===== config.mk =====
export PLATFORM = ihp-sg13g2
export DESIGN_NAME = trig_seq
export DESIGN_NICKNAME = d
export VERILOG_FILES = /design/src/rtl/trig_seq_pkg.sv /design/src/rtl/trig_qual.sv /design/src/rtl/trig_seq.sv
export SDC_FILE = /design/constraint.sdc
export NUM_CORES = 1
export LEC_CHECK = 0
export BUFFER_PORTS_ARGS = -buffer_cell sg13g2_buf_2
export CAP_MARGIN = 5
export CORE_MARGIN = 24
export CORE_UTILIZATION = 35
export DETAILED_ROUTE_END_ITERATION = 8
export GPL_TIMING_DRIVEN = 0
export SYNTH_ARGS = -nofsm -noshare
export SYNTH_HDL_FRONTEND = slang
export SYNTH_SLANG_ARGS = --single-unit

===== constraint.sdc =====
create_clock -name clk -period 1.8 [get_ports clk]
set_input_delay 0.18 -clock clk [delete_from_list [all_inputs] [get_ports clk]]
set_output_delay 0.18 -clock clk [all_outputs]
set_load 0.005 [all_outputs]

===== src/rtl/trig_seq_pkg.sv =====
// trig_seq_pkg: shared state encoding and default sizing for the capture sequencer
package trig_seq_pkg;
  typedef enum logic [2:0] {
    IDLE,
    PRETRIG,
    ARMED,
    POSTTRIG,
    DONE
  } state_t;
  localparam int ADDR_W_DEF = 9;
  // capture states in which sample strobes are written to RAM
  function automatic logic is_capturing(input state_t s);
    return (s == PRETRIG) || (s == ARMED) || (s == POSTTRIG);
  endfunction
endpackage


===== src/rtl/trig_qual.sv =====
// trig_qual: qualifies protocol/channel triggers with enables and edge-detects the result
module trig_qual (
  input  logic clk,
  input  logic rst,
  input  logic protTrig,
  input  logic chTrig,
  input  logic prot_en,
  input  logic ch_en,
  input  logic force_trig,
  output logic trig_evt
);
  logic w_trig_in;
  logic r_trig_q;
  assign w_trig_in = (protTrig | ~prot_en) & (chTrig | ~ch_en) & (prot_en | ch_en);
  // previous qualified level so only a rising edge counts as a trigger
  always_ff @(posedge clk) begin
    if (rst) r_trig_q <= 1'b0;
    else r_trig_q <= w_trig_in;
  end
  assign trig_evt = (w_trig_in & ~r_trig_q) | force_trig;
endmodule


===== src/rtl/trig_seq.sv =====
// trig_seq: capture sequencer driving sample-RAM writes, trigger address and status
module trig_seq
  import trig_seq_pkg::*;
#(
  parameter int ADDR_W = ADDR_W_DEF
) (
  input  logic              clk,
  input  logic              rst,
  input  logic              arm,
  input  logic              abort,
  input  logic              clr_done,
  input  logic              smpl_en,
  input  logic              protTrig,
  input  logic              chTrig,
  input  logic              prot_en,
  input  logic              ch_en,
  input  logic              force_trig,
  input  logic [ADDR_W-1:0] trig_pos,
  output logic              we,
  output logic [ADDR_W-1:0] waddr,
  output logic [ADDR_W-1:0] trig_addr,
  output logic              armed,
  output logic              triggered,
  output logic              capture_done
);
  localparam logic [ADDR_W:0] DEPTH = {1'b1, {ADDR_W{1'b0}}};
  state_t r_state, w_next;
  logic [ADDR_W-1:0] r_waddr, r_trig_addr, r_post_cnt, w_post_inc;
  logic [ADDR_W:0] r_pre_cnt, w_pre_inc, w_pre_tgt;
  logic r_triggered, w_trig_evt, w_start, w_accept;
  trig_qual u_qual (
    .clk(clk),
    .rst(rst),
    .protTrig(protTrig),
    .chTrig(chTrig),
    .prot_en(prot_en),
    .ch_en(ch_en),
    .force_trig(force_trig),
    .trig_evt(w_trig_evt)
  );
  assign w_pre_inc  = r_pre_cnt + (ADDR_W + 1)'(1);
  assign w_pre_tgt  = DEPTH - {1'b0, trig_pos};
  assign w_post_inc = r_post_cnt + ADDR_W'(1);
  // state register
  always_ff @(posedge clk) begin
    if (rst) r_state <= IDLE;
    else r_state <= w_next;
  end
  // next state: abort beats arm, arm restarts from any state, then per-state progress
  always_comb begin
    w_next   = r_state;
    w_start  = 1'b0;
    w_accept = 1'b0;
    if (abort) w_next = IDLE;
    else if (arm) begin
      w_next  = PRETRIG;
      w_start = 1'b1;
    end else begin
      case (r_state)
        PRETRIG:  w_next = (smpl_en && w_pre_inc == w_pre_tgt) ? ARMED : PRETRIG;
        ARMED: begin
          w_accept = w_trig_evt;
          w_next   = !w_trig_evt ? ARMED : (trig_pos == '0) ? DONE : POSTTRIG;
        end
        POSTTRIG: w_next = (smpl_en && w_post_inc == trig_pos) ? DONE : POSTTRIG;
        DONE:     w_next = clr_done ? IDLE : DONE;
        default:  w_next = IDLE;
      endcase
    end
  end
  // write pointer, fill counters and trigger bookkeeping
  always_ff @(posedge clk) begin
    if (rst) begin
      r_waddr     <= '0;
      r_trig_addr <= '0;
      r_pre_cnt   <= '0;
      r_post_cnt  <= '0;
      r_triggered <= 1'b0;
    end else if (abort) begin
      r_triggered <= 1'b0;
      if (we) r_waddr <= r_waddr + ADDR_W'(1);
    end else if (w_start) begin
      r_waddr     <= '0;
      r_pre_cnt   <= '0;
      r_post_cnt  <= '0;
      r_triggered <= 1'b0;
    end else begin
      if (we) r_waddr <= r_waddr + ADDR_W'(1);
      if (r_state == PRETRIG && smpl_en) r_pre_cnt <= w_pre_inc;
      if (r_state == POSTTRIG && smpl_en) r_post_cnt <= w_post_inc;
      if (w_accept) begin
        r_triggered <= 1'b1;
        r_trig_addr <= r_waddr + ADDR_W'(smpl_en);
      end
    end
  end
  assign we           = smpl_en & is_capturing(r_state);
  assign waddr        = r_waddr;
  assign trig_addr    = r_trig_addr;
  assign armed        = r_state == ARMED;
  assign triggered    = r_triggered;
  assign capture_done = r_state == DONE;
endmodule


# Yosys cells after proc, flatten, opt, wreduce, memory -nomap -nowiden
# Cells that the tools add are included.
[op_classes]
n_addsub = 5
n_eq_ne = 6
n_mux = 19
bitwise_logic = 13
reduce_logical = 15
[ops]
columns = ["op", "count"]
rows = [
  ["two-way mux 9 bit", 5],
  ["two-way mux 10 bit", 2],
  ["adder 9 x 1 -> 9 bit (second input constant)", 2],
  ["two-way mux 3 bit", 4],
  ["one-hot mux 3 bit (4 select lines)", 1],
  ["adder 10 x 1 -> 10 bit (second input constant)", 1],
  ["equality test 10 bit", 1],
  ["subtractor 10 x 9 -> 10 bit (first input constant)", 1],
  ["adder 9 x 1 -> 9 bit", 1],
  ["equality test 9 bit", 1],
  ["logical NOT 9 bit", 1],
  ["equality test 3 x 2 -> 1 bit (second input constant)", 2],
  ["two-way mux 1 bit", 6],
  ["OR reduction 3 bit", 2],
  ["NOT 1 bit", 5],
  ["bitwise AND 1 bit", 4],
  ["logical AND 1 bit", 4],
  ["OR 1 bit", 4],
  ["AND reduction 2 bit", 2],
  ["nonzero test 2 bit", 2],
  ["equality test 3 x 1 -> 1 bit (second input constant)", 1],
  ["equality test 3 bit (second input constant)", 1],
  ["AND reduction 3 bit", 1],
  ["logical OR 1 bit", 2],
  ["2 further kinds", 2],
]
[totals]
regBits = 42
inputBits = 20
elab_cells = 66

# Longest topological paths before layout
# Gate-level depths: netlist of the first run.
[logic_depth]
ltp_word = 10
depth_mapped = 9

# Hierarchy
# A second synthesis of the first run with hierarchy kept.
[hier_totals]
cells_unflattened = 373
hier_area_um2 = 5308.7
[by_module_without_submodules]
columns = ["module", "n_inst", "cells_per_inst", "area_each_um2"]
rows = [
  ["trig_seq", 1, 365, 5198.0],
  ["trig_qual", 1, 8, 110.7],
]

# Worst setup path before layout of the first run
# Ideal clock, no wire load.
[synth_timing]
path_kind = "reg2reg"
startpoint = "register r_pre_cnt[3]"
endpoint = "register r_state[1]"
setup_time_ns = 0.128
arrival_ns = 1.146
required_ns = 1.672
path_slack_ns = 0.526
stages_incl_launch_ff = 10
n_path_buf = 2
period_less_slack_ns = 1.274
path_cell_list = "dfrbpq_1 and4_1 buf_2 and3_1 buf_2 nand4_1 nand3_1 o21ai_1 or4_1 o21ai_1"
[synth_between]
elab_chain_cells = 5
[synth_lines]
columns = ["element", "line_no", "rtl"]
rows = [
  ["start, declared", "trig_seq.sv:29", "logic [ADDR_W:0] r_pre_cnt, w_pre_inc, w_pre_tgt;"],
  ["start signal, assigned", "trig_seq.sv:89", "if (r_state == PRETRIG && smpl_en) r_pre_cnt <= w_pre_inc;"],
  ["adder 10 x 1 -> 10 bit", "trig_seq.sv:41", "assign w_pre_inc = r_pre_cnt + (ADDR_W + 1)'(1);"],
  ["equality test 10 bit", "trig_seq.sv:60", "PRETRIG: w_next = (smpl_en && w_pre_inc == w_pre_tgt) ? ARMED : PRETRIG;"],
  ["logical AND 1 bit", "trig_seq.sv:60", ""],
  ["two-way mux 2 bit", "trig_seq.sv:60", ""],
  ["one-hot mux 3 bit (4 select lines)", "trig_seq.sv:59", "case (r_state)"],
  ["end signal, assigned", "trig_seq.sv:47", "else r_state <= w_next;"],
  ["end, declared", "trig_seq.sv:27", "state_t r_state, w_next;"],
]
# No other way between the ends.
# A chain may end at the register's enable or synchronous reset.

# Worst setup path after layout of the first run
[layout_timing]
startpoint = "register r_pre_cnt[2]"
endpoint = "register r_state[1]"
# Same word-level chain as after synthesis.

==> results of run 1 <==
[flip-flops by register name, summed over array words and instances (netlist names)]
register and cells:
waddr 9, r_pre_cnt 10, r_post_cnt 9, u_qual.r_trig_q 1, triggered 1, r_state 3, trig_addr 9
[power by group]
part           switching [mW]  total, mW  internal, mW
clock network           0.235      0.430         0.194
logic                  0.0736      0.119        0.0455
registers             0.00229       1.26          1.26
total                   0.311       1.81          1.50
[repair_timing]
action | in CTS | in global routing
gates resized for setup | 0 | 1
endpoints found under the setup margin | 0 | 2
hold buffers | 0 | 0
setup buffers | 0 | 0
[critical path, cell delays in order, from the launching register on]
cell      delay [ps]
dfrbpq_1         210
buf_8             80
buf_1            150
nand4_1          200
nor2_2           110
buf_2            140
xnor2_1          100
o21ai_1          130
o21ai_1          110
or4_1            210
o21ai_1           80
[per-stage QoR]
| step | power [mW] | hold slack (ps) |
|---|---|---|
| 6_report | 1.813 | 85.40 |
| 5_1_grt | 1.881 | 63.51 |
| 3_3_place_gp | 1.394 | 302.3 |
| 3_5_place_dp | 1.400 | 307.0 |
| 2_1_floorplan | 1.360 | 287.3 |
| 4_1_cts | 1.830 | 69.33 |
[path summary, 6_finish.rpt]
kind	end	from	slack, ps
worst max-delay path	r_state[1]	r_pre_cnt[2]	160
worst min-delay path	trig_addr[2]	rst	90
worst max register to register	r_state[1]	r_pre_cnt[2]	160
worst min register to register	trig_addr[3]	trig_addr[3]	320
[placed cells by master, fill, tap and decap left out, types with 9 or more instances in the layout]
cell type / n
nor4_1: 9
buf_1: 27
buf_2: 42
xor2_1: 15
nor3_1: 19
buf_4: 12
a21oi_1: 31
nand3b_1: 9
nand2_1: 18
nor2b_1: 9
dfrbpq_1: 42
inv_1: 20
nor2_1: 57
tiehi: 42
nand4_1: 16
xnor2_1: 28
o21ai_1: 28
[final cells by class]
type                    instances  area (um2)
clock buffers                   9       130.6
plain buffers                  26       288.5
inverters                      14       76.20
tie cells                      42       304.8
fillers                       974        8707
clock inverters                 6       32.66
flip-flops and latches         42        2058
multi-input cells             291        2956
repair buffers                 50       426.4
[layer usage]
layer / vias up / share of wire / track usage
Metal4: 0 / 0.024 / 0.0006150
Metal3: 56 / 0.46 / 0.08530
Metal2: 1200 / 0.52 / 0.1295
Metal1: 1484 / - / -
Metal5: - / 0 / 0
[cell families (layout without fill, tap and decap cells)]
| kind of cell | Yosys count | in the layout | share of synthesized area |
|---|---|---|---|
| AND/OR/NAND/NOR | 182 | 182 | 0.3150 |
| AO/OA/AOI/OAI | 64 | 64 | 0.1112 |
| XOR/XNOR | 43 | 43 | 0.1159 |
| flip-flops | 42 | 42 | 0.3821 |
| buffers and inverters | 40 | 105 | 0.06772 |
| multiplexers | 2 | 2 | 0.006739 |
| other | 1 | 42 | 0.001348 |
==> results.yml, run 1 <==
status:
  status: "completed"
route:
  vias_per_cell: 5.708
  antenna_violating_nets_post_route: 0
  first_pass_iters: 4
  wl_metal4_um: 266
  first_iter_violations: 89
  avgRoutedWirePerCell_um: 23.22
  vias: 2740
  drt-total-wl_um: 11140
  wl_metal3_um: 5077
  wl_metal2_um: 5799
  drc: 0
worst_setup_path:
  path_max_fanout: 8
  critical_path_class: "flop to flop"
  cp-start-kind: "flop"
  ff2ff_path_depth: 10
  cp.required_ps: 1910
  cp.arrival_ps: 1750
  cp-end-kind: "flop"
place:
  port_buffers: 34
  gp_congestion: 0.4890
  dpl-instance-area_mm2: 0.006107
  post-place-ws_ps: 94.10
  dpl.hpwl_um: 8849
  placedCellCount: 465
pwr:
  power.leakage_nw: 560.7
  peakVddDrop_mv: 4.851
  cellPowerDensity_mw_per_mm2: 289.1
timing:
  drv_fanout: 0
  finalSetupTns_ps: 0
  final_hold_viol_count: 0
  finalClockSkew_ps: 8.390
  fin_ws_ps: 156.4
  relSlewSlack: 0.8053
  layout_min_cycle_time_ps: 1644
  drv_slew: 0
  rsz0062_at_grt: "no"
  tightest_slew_ps: 488.1
  setup-violations-final: 0
  period_share: 0.9131
  max_freq_mhz: 608.4
yosys:
  synthFlopType: "dfrbpq_1"
  avgSynthCellArea_um2: 14.40
  yosys.area.top_type: "dfrbpq_1"
  ys_seq_elements: 42
  synth.top_cell.area_share: 0.3821
  syn_inst: 374
  synth.most_common_cell: "nor2_1"
  ys_top_cells_by_area: "dfrbpq_1 (38%), nor2_1 (7.7%), xnor2_1 (7.5%)"
  ys_seq_area_frac: 0.3821
  synth_cell_types: 37
  ys_warn_count: 1
  synth_commonest_cells: "nor2_1 (57), dfrbpq_1 (42), a21oi_1 (31)"
  syn-cell-area_mm2: 0.005385
global_routing:
  grt_pass1_wl_um: 17520
  grt_overflow: 0
  track_usage: 0.05262
  grt_antenna_before_repair: 0
  grt_pass1_vias: 2712
  grt_max_degree: 9
clock_tree:
  clkTransAtPathRegs_ps: 50
  htree_levels: 3
  cts_tree: "done"
  clockBufferDepth: 2
  clock_latency_ps: 240
  root_buffer: "buf_4"
  cts_made_buffers: 9
  cts.sinks: 42
finish:
  final_cells: 480
  nets: 496
  fin_area_mm2: 0.006272
  area_growth_pct: 16.48
  layout-drive-gt1-share: 0.1354
  diodes: 0
  fin_util: 0.4187
floorplanning:
  die_w_um: 172.0
  rows: 32
  die_h_um: 172.0
  start_util: 0.3595
  num_io_pins: 42
  well_tap_count: 0
  core_mm2: 0.01498
  die_area_mm2: 0.02960
worst_hold_path:
  hold_depth: 2
  hold_path_class: "primary input to flop"
flow_run:
  drv_cap: 0
(Power assumes the default switching activity.)
==> run 2, diff against run 1 <==
Settings changed: GPL_ROUTABILITY_DRIVEN set to 0.
Clock period 1.8 ns to 1.5 ns, I/O delays scaled along.
==> run 2 against run 1 <==
Sequential share of layout area down 0.75 points. Sequential power up 21%. Highest routed layer unchanged. Critical path depth unchanged. Clock power grew 20%. Via count down 0.40%. Largest cell class unchanged.
==> results.yml, run 2 (synthesized netlist as in run 1, its figures left out) <==
timing:
  layout_min_cycle_time_ps: 1452
  finalClockSkew_ps: 6.832
  period_share: 0.9680
  final_hold_viol_count: 0
  drv_fanout: 0
  tightest_slew_ps: 382.4
  setup-violations-final: 0
  relSlewSlack: 0.8475
  hold_ws_ps: 56.14
  rsz0062_at_grt: "yes"
  finalSetupTns_ps: 0
  max_freq_mhz: 688.7
  drv_slew: 0
worst_setup_path:
  ff2ff_path_depth: 10
  cp-start-kind: "flop"
  path_max_fanout: 7
  rr_startpoint: "r_pre_cnt[2]"
  cp.arrival_ps: 1560
  r2r_end: "r_state[1]"
  reg2reg_slack_ps: 50
  critPathLaunch: "r_pre_cnt[2]"
  cp.required_ps: 1610
  critical_path_class: "flop to flop"
  cp-end-kind: "flop"
route:
  vias_per_cell: 5.604
  vias: 2729
  avgRoutedWirePerCell_um: 23.18
  first_iter_violations: 87
  drc: 0
  antenna_violating_nets_post_route: 0
  drt-total-wl_um: 11290
  first_pass_iters: 4
finish:
  final_common_cell: "nor2_1"
  area_growth_pct: 19.71
  largest_reg_flops: 10
  fin_util: 0.4304
  fin_area_mm2: 0.006447
  top_register: "r_pre_cnt"
  nets: 503
  diodes: 0
  nFillCells: 972
  layout-drive-gt1-share: 0.1602
  final_cell_mix: "nor2_1 (57), buf_2 (43), tiehi (42), dfrbpq_1 (37), a21oi_1 (31)"
global_routing:
  grt_pass1_wl_um: 17620
  grt_max_degree: 9
  track_usage: 0.05293
  grt_antenna_before_repair: 0
  grt_pass1_vias: 2733
  grt_overflow: 0
flow_run:
  drv_cap: 0
clock_tree:
  clockBufferDepth: 2
  clkTransAtPathRegs_ps: 50
  cts_made_buffers: 9
  clock_latency_ps: 230
  cts.sinks: 42
  root_buffer: "buf_4"
  htree_levels: 3
  cts_tree: "done"
worst_hold_path:
  hp-start: "rst"
  worstHoldEndpoint: "trig_addr[2]"
  hold_depth: 2
  hold_path_class: "primary input to flop"
pwr:
  cellPowerDensity_mw_per_mm2: 337.5
  power.leakage_nw: 551.9
  peakVddDrop_mv: 6.204
place:
  port_buffers: 34
  dpl.hpwl_um: 8849
  dpl-instance-area_mm2: 0.006107
floorplanning:
  num_io_pins: 42
  well_tap_count: 0
  core_mm2: 0.01498
  rows: 32
  die_w_um: 172.0
  die_h_um: 172.0
  die_area_mm2: 0.02960
  start_util: 0.3595
status:
  status: "completed"
[run 2: cell types whose count changed in the layout (fill, tap and decap cells not counted), sizes merged]
| cell | previous run | this run |
|---|---|---|
| buf | 85 | 92 |
[run 2: power breakdown]
| part | internal (mW) | total [mW] | switching [mW] |
|---|---|---|---|
| clock | 0.233 | 0.514 | 0.280 |
| combinational | 0.0547 | 0.144 | 0.0896 |
| sequential | 1.52 | 1.52 | 0.00279 |
| total | 1.80 | 2.18 | 0.373 |
[run 2: critical path, stage by stage, from the launching register on]
cell and delay [ps]:
dfrbpq_2 200, buf_1 70, and4_1 150, buf_2 110
and3_1 130, buf_2 110, nand4_1 120, nand3_1 70
o21ai_1 100, or4_1 190, o21ai_1 80
[run 2: layer usage]
metal	routed length [um]	track usage
Metal5	0	0
Metal3	5142	0.08566
Metal2	5938	0.1301
Metal4	210	0.0009225
[run 2: how the worst max path moves through the flow]
stage	to	slack (ps)	depth (start not counted)
2_1_floorplan	r_state[1]	230	9
3_3_place_gp	r_state[0]	40	8
3_5_place_dp	r_state[1]	-210	10
4_1_cts	r_state[1]	5	10
5_1_grt	r_state[1]	-50	10
6_report	r_state[1]	50	10
[run 2: what timing repair did]
item	in CTS	in global routing
pin swaps	5	10
setup endpoints to repair	2	11
setup buffers	3	7
resized for setup	9	14
hold buffers	0	0
[run 2: layout make-up]
| cell class | count | area, um2 | area share |
|---|---|---|---|
| timing repair buffer | 59 | 580.6 | 0.09006 |
| clock inverter | 6 | 32.66 | 0.005066 |
| multi-input combinational | 291 | 2981 | 0.4624 |
| buffer | 24 | 274.0 | 0.04250 |
| inverter | 14 | 76.20 | 0.01182 |
| tie | 42 | 304.8 | 0.04728 |
| sequential | 42 | 2067 | 0.3206 |
| clock buffer | 9 | 130.6 | 0.02026 |
[run 2: through the flow]
stage          setup slack (ps)  cells  power (mW)
6_report                  47.96    487       2.176
5_1_grt                  -50.32    487       2.259
4_1_cts                   5.296    483       2.197
3_5_place_dp             -205.9    465       1.680
3_3_place_gp              35.77    449       1.673
2_1_floorplan             226.1    415       1.631
==> run 3, diff against run 2 <==
==> constraint.sdc (replaced) <==
create_clock -name clk -period 1.5 [get_ports clk]
set_input_delay 0.075 -clock clk [delete_from_list [all_inputs] [get_ports clk]]
set_output_delay 0.075 -clock clk [all_outputs]
set_load 0.005 [all_outputs]
==> run 3 against run 2 <==
Worst hold slack better by 34 ps. Routed wire length is 0.62% higher. Worst setup slack worse by 2.2 ps. Final cell count is 0.41% higher. Design area is 0.51% higher.
==> results.yml, run 3 (synthesized netlist as in run 1, its figures left out) <==
status:
  status: "completed"
flow_run:
  drv_cap: 0
global_routing:
  grt_pass1_vias: 2739
  grt_max_degree: 9
  grt_pass1_wl_um: 17640
  grt_antenna_before_repair: 0
  grt_overflow: 0
  track_usage: 0.05296
worst_setup_path:
  cp.arrival_ps: 1570
  rr_startpoint: "r_pre_cnt[2]"
  cp-start-kind: "flop"
  path_max_fanout: 7
  cp-end-kind: "flop"
  r2r_end: "r_state[1]"
  cp.required_ps: 1610
  reg2reg_slack_ps: 50
  ff2ff_path_depth: 10
  critical_path_class: "flop to flop"
timing:
  period_share: 0.9695
  drv_slew: 0
  drv_fanout: 0
  setup-violations-final: 0
  finalClockSkew_ps: 7.113
  relSlewSlack: 0.8482
  hold_ws_ps: 89.83
  max_freq_mhz: 687.7
  tightest_slew_ps: 380.6
  final_hold_viol_count: 0
  rsz0062_at_grt: "yes"
  layout_min_cycle_time_ps: 1454
finish:
  final_common_cell: "nor2_1"
  diodes: 0
  final_cell_mix: "nor2_1 (57), buf_2 (43), tiehi (42), dfrbpq_1 (37), a21oi_1 (31)"
  fin_area_mm2: 0.006479
  area_growth_pct: 20.32
  nets: 505
  largest_reg_flops: 10
  top_register: "r_pre_cnt"
  nFillCells: 970
  layout-drive-gt1-share: 0.1595
clock_tree:
  cts_made_buffers: 9
  clockBufferDepth: 2
  cts.sinks: 42
  cts_tree: "done"
  root_buffer: "buf_4"
  htree_levels: 3
  clock_latency_ps: 240
  clkTransAtPathRegs_ps: 50
route:
  first_pass_iters: 4
  drc: 0
  antenna_violating_nets_post_route: 0
  vias: 2729
  first_iter_violations: 83
  avgRoutedWirePerCell_um: 23.23
  drt-total-wl_um: 11360
  vias_per_cell: 5.581
place:
  dpl.hpwl_um: 8849
  dpl-instance-area_mm2: 0.006107
  port_buffers: 34
pwr:
  cellPowerDensity_mw_per_mm2: 336.8
  peakVddDrop_mv: 5.309
  power.leakage_nw: 550.3
floorplanning:
  die_area_mm2: 0.02960
  start_util: 0.3595
  well_tap_count: 0
  core_mm2: 0.01498
  die_h_um: 172.0
  num_io_pins: 42
  die_w_um: 172.0
  rows: 32
worst_hold_path:
  hp-start: "abort"
  hold_path_class: "primary input to flop"
  worstHoldEndpoint: "r_pre_cnt[2]"
  hold_depth: 3
[run 3: changes by cell type in the layout (fill, tap and decap cells not counted)]
cell | before | now
dlygate4sd3_1 | 0 | 2
[run 3: cell type report]
type	instances	area, um2	share of cell area
clock buffers	9	130.6	0.02016
repair buffers	61	613.3	0.09465
inverters	14	76.20	0.01176
plain buffers	24	274.0	0.04229
clock inverters	6	32.66	0.005041
multi-input cells	291	2981	0.4601
flip-flops and latches	42	2067	0.3190
tie cells	42	304.8	0.04705
[run 3: how the worst max path moves through the flow]
stage | startpoint | endpoint
detailed placement | r_pre_cnt[2] | r_state[1]
floorplan | r_pre_cnt[3] | r_state[1]
global placement | r_post_cnt[2] | r_state[0]
finish | r_pre_cnt[2] | r_state[1]
CTS | r_pre_cnt[2] | r_state[1]
global route | r_pre_cnt[2] | r_state[1]
[run 3: metrics by stage]
step                total power, mW  cells  worst slack [ps]  TNS, ps  utilization
floorplan                     1.631    415             226.1        0            -
global placement              1.673    449             35.77        0       0.4000
detailed placement            1.680    465            -205.9   -368.7       0.4077
CTS                           2.200    485             5.296        0       0.4247
global route                  2.262    489            -50.37   -62.92       0.4325
finish                        2.182    489             45.79        0       0.4325
[run 3: per-layer routing]
metal	wire (um)	global-route usage	up-vias
Metal1	-	-	1506
Metal2	6110	0.1302	1197
Metal3	5126	0.08566	26
Metal4	124	0.0009225	0
Metal5	0	0	-
[run 3: repair_timing]
item                       CTS  global route
hold buffers                 2             0
gates resized for setup      9            14
setup buffers                3             7
pin swaps                    5            10
hold endpoints to repair     2             0
setup endpoints to repair    2            11
[run 3: report_power, final]
part | switching, mW | internal (mW)
Sequential | 0.00277 | 1.51
Clock | 0.283 | 0.233
Combinational | 0.0906 | 0.0574
[run 3: critical path, stage by stage (launching register included)]
cell,delay (ps)
dfrbpq_2,200
buf_1,70
and4_1,150
buf_2,110
and3_1,130
buf_2,110
nand4_1,120
nand3_1,70
o21ai_1,90
or4_1,190
o21ai_1,80
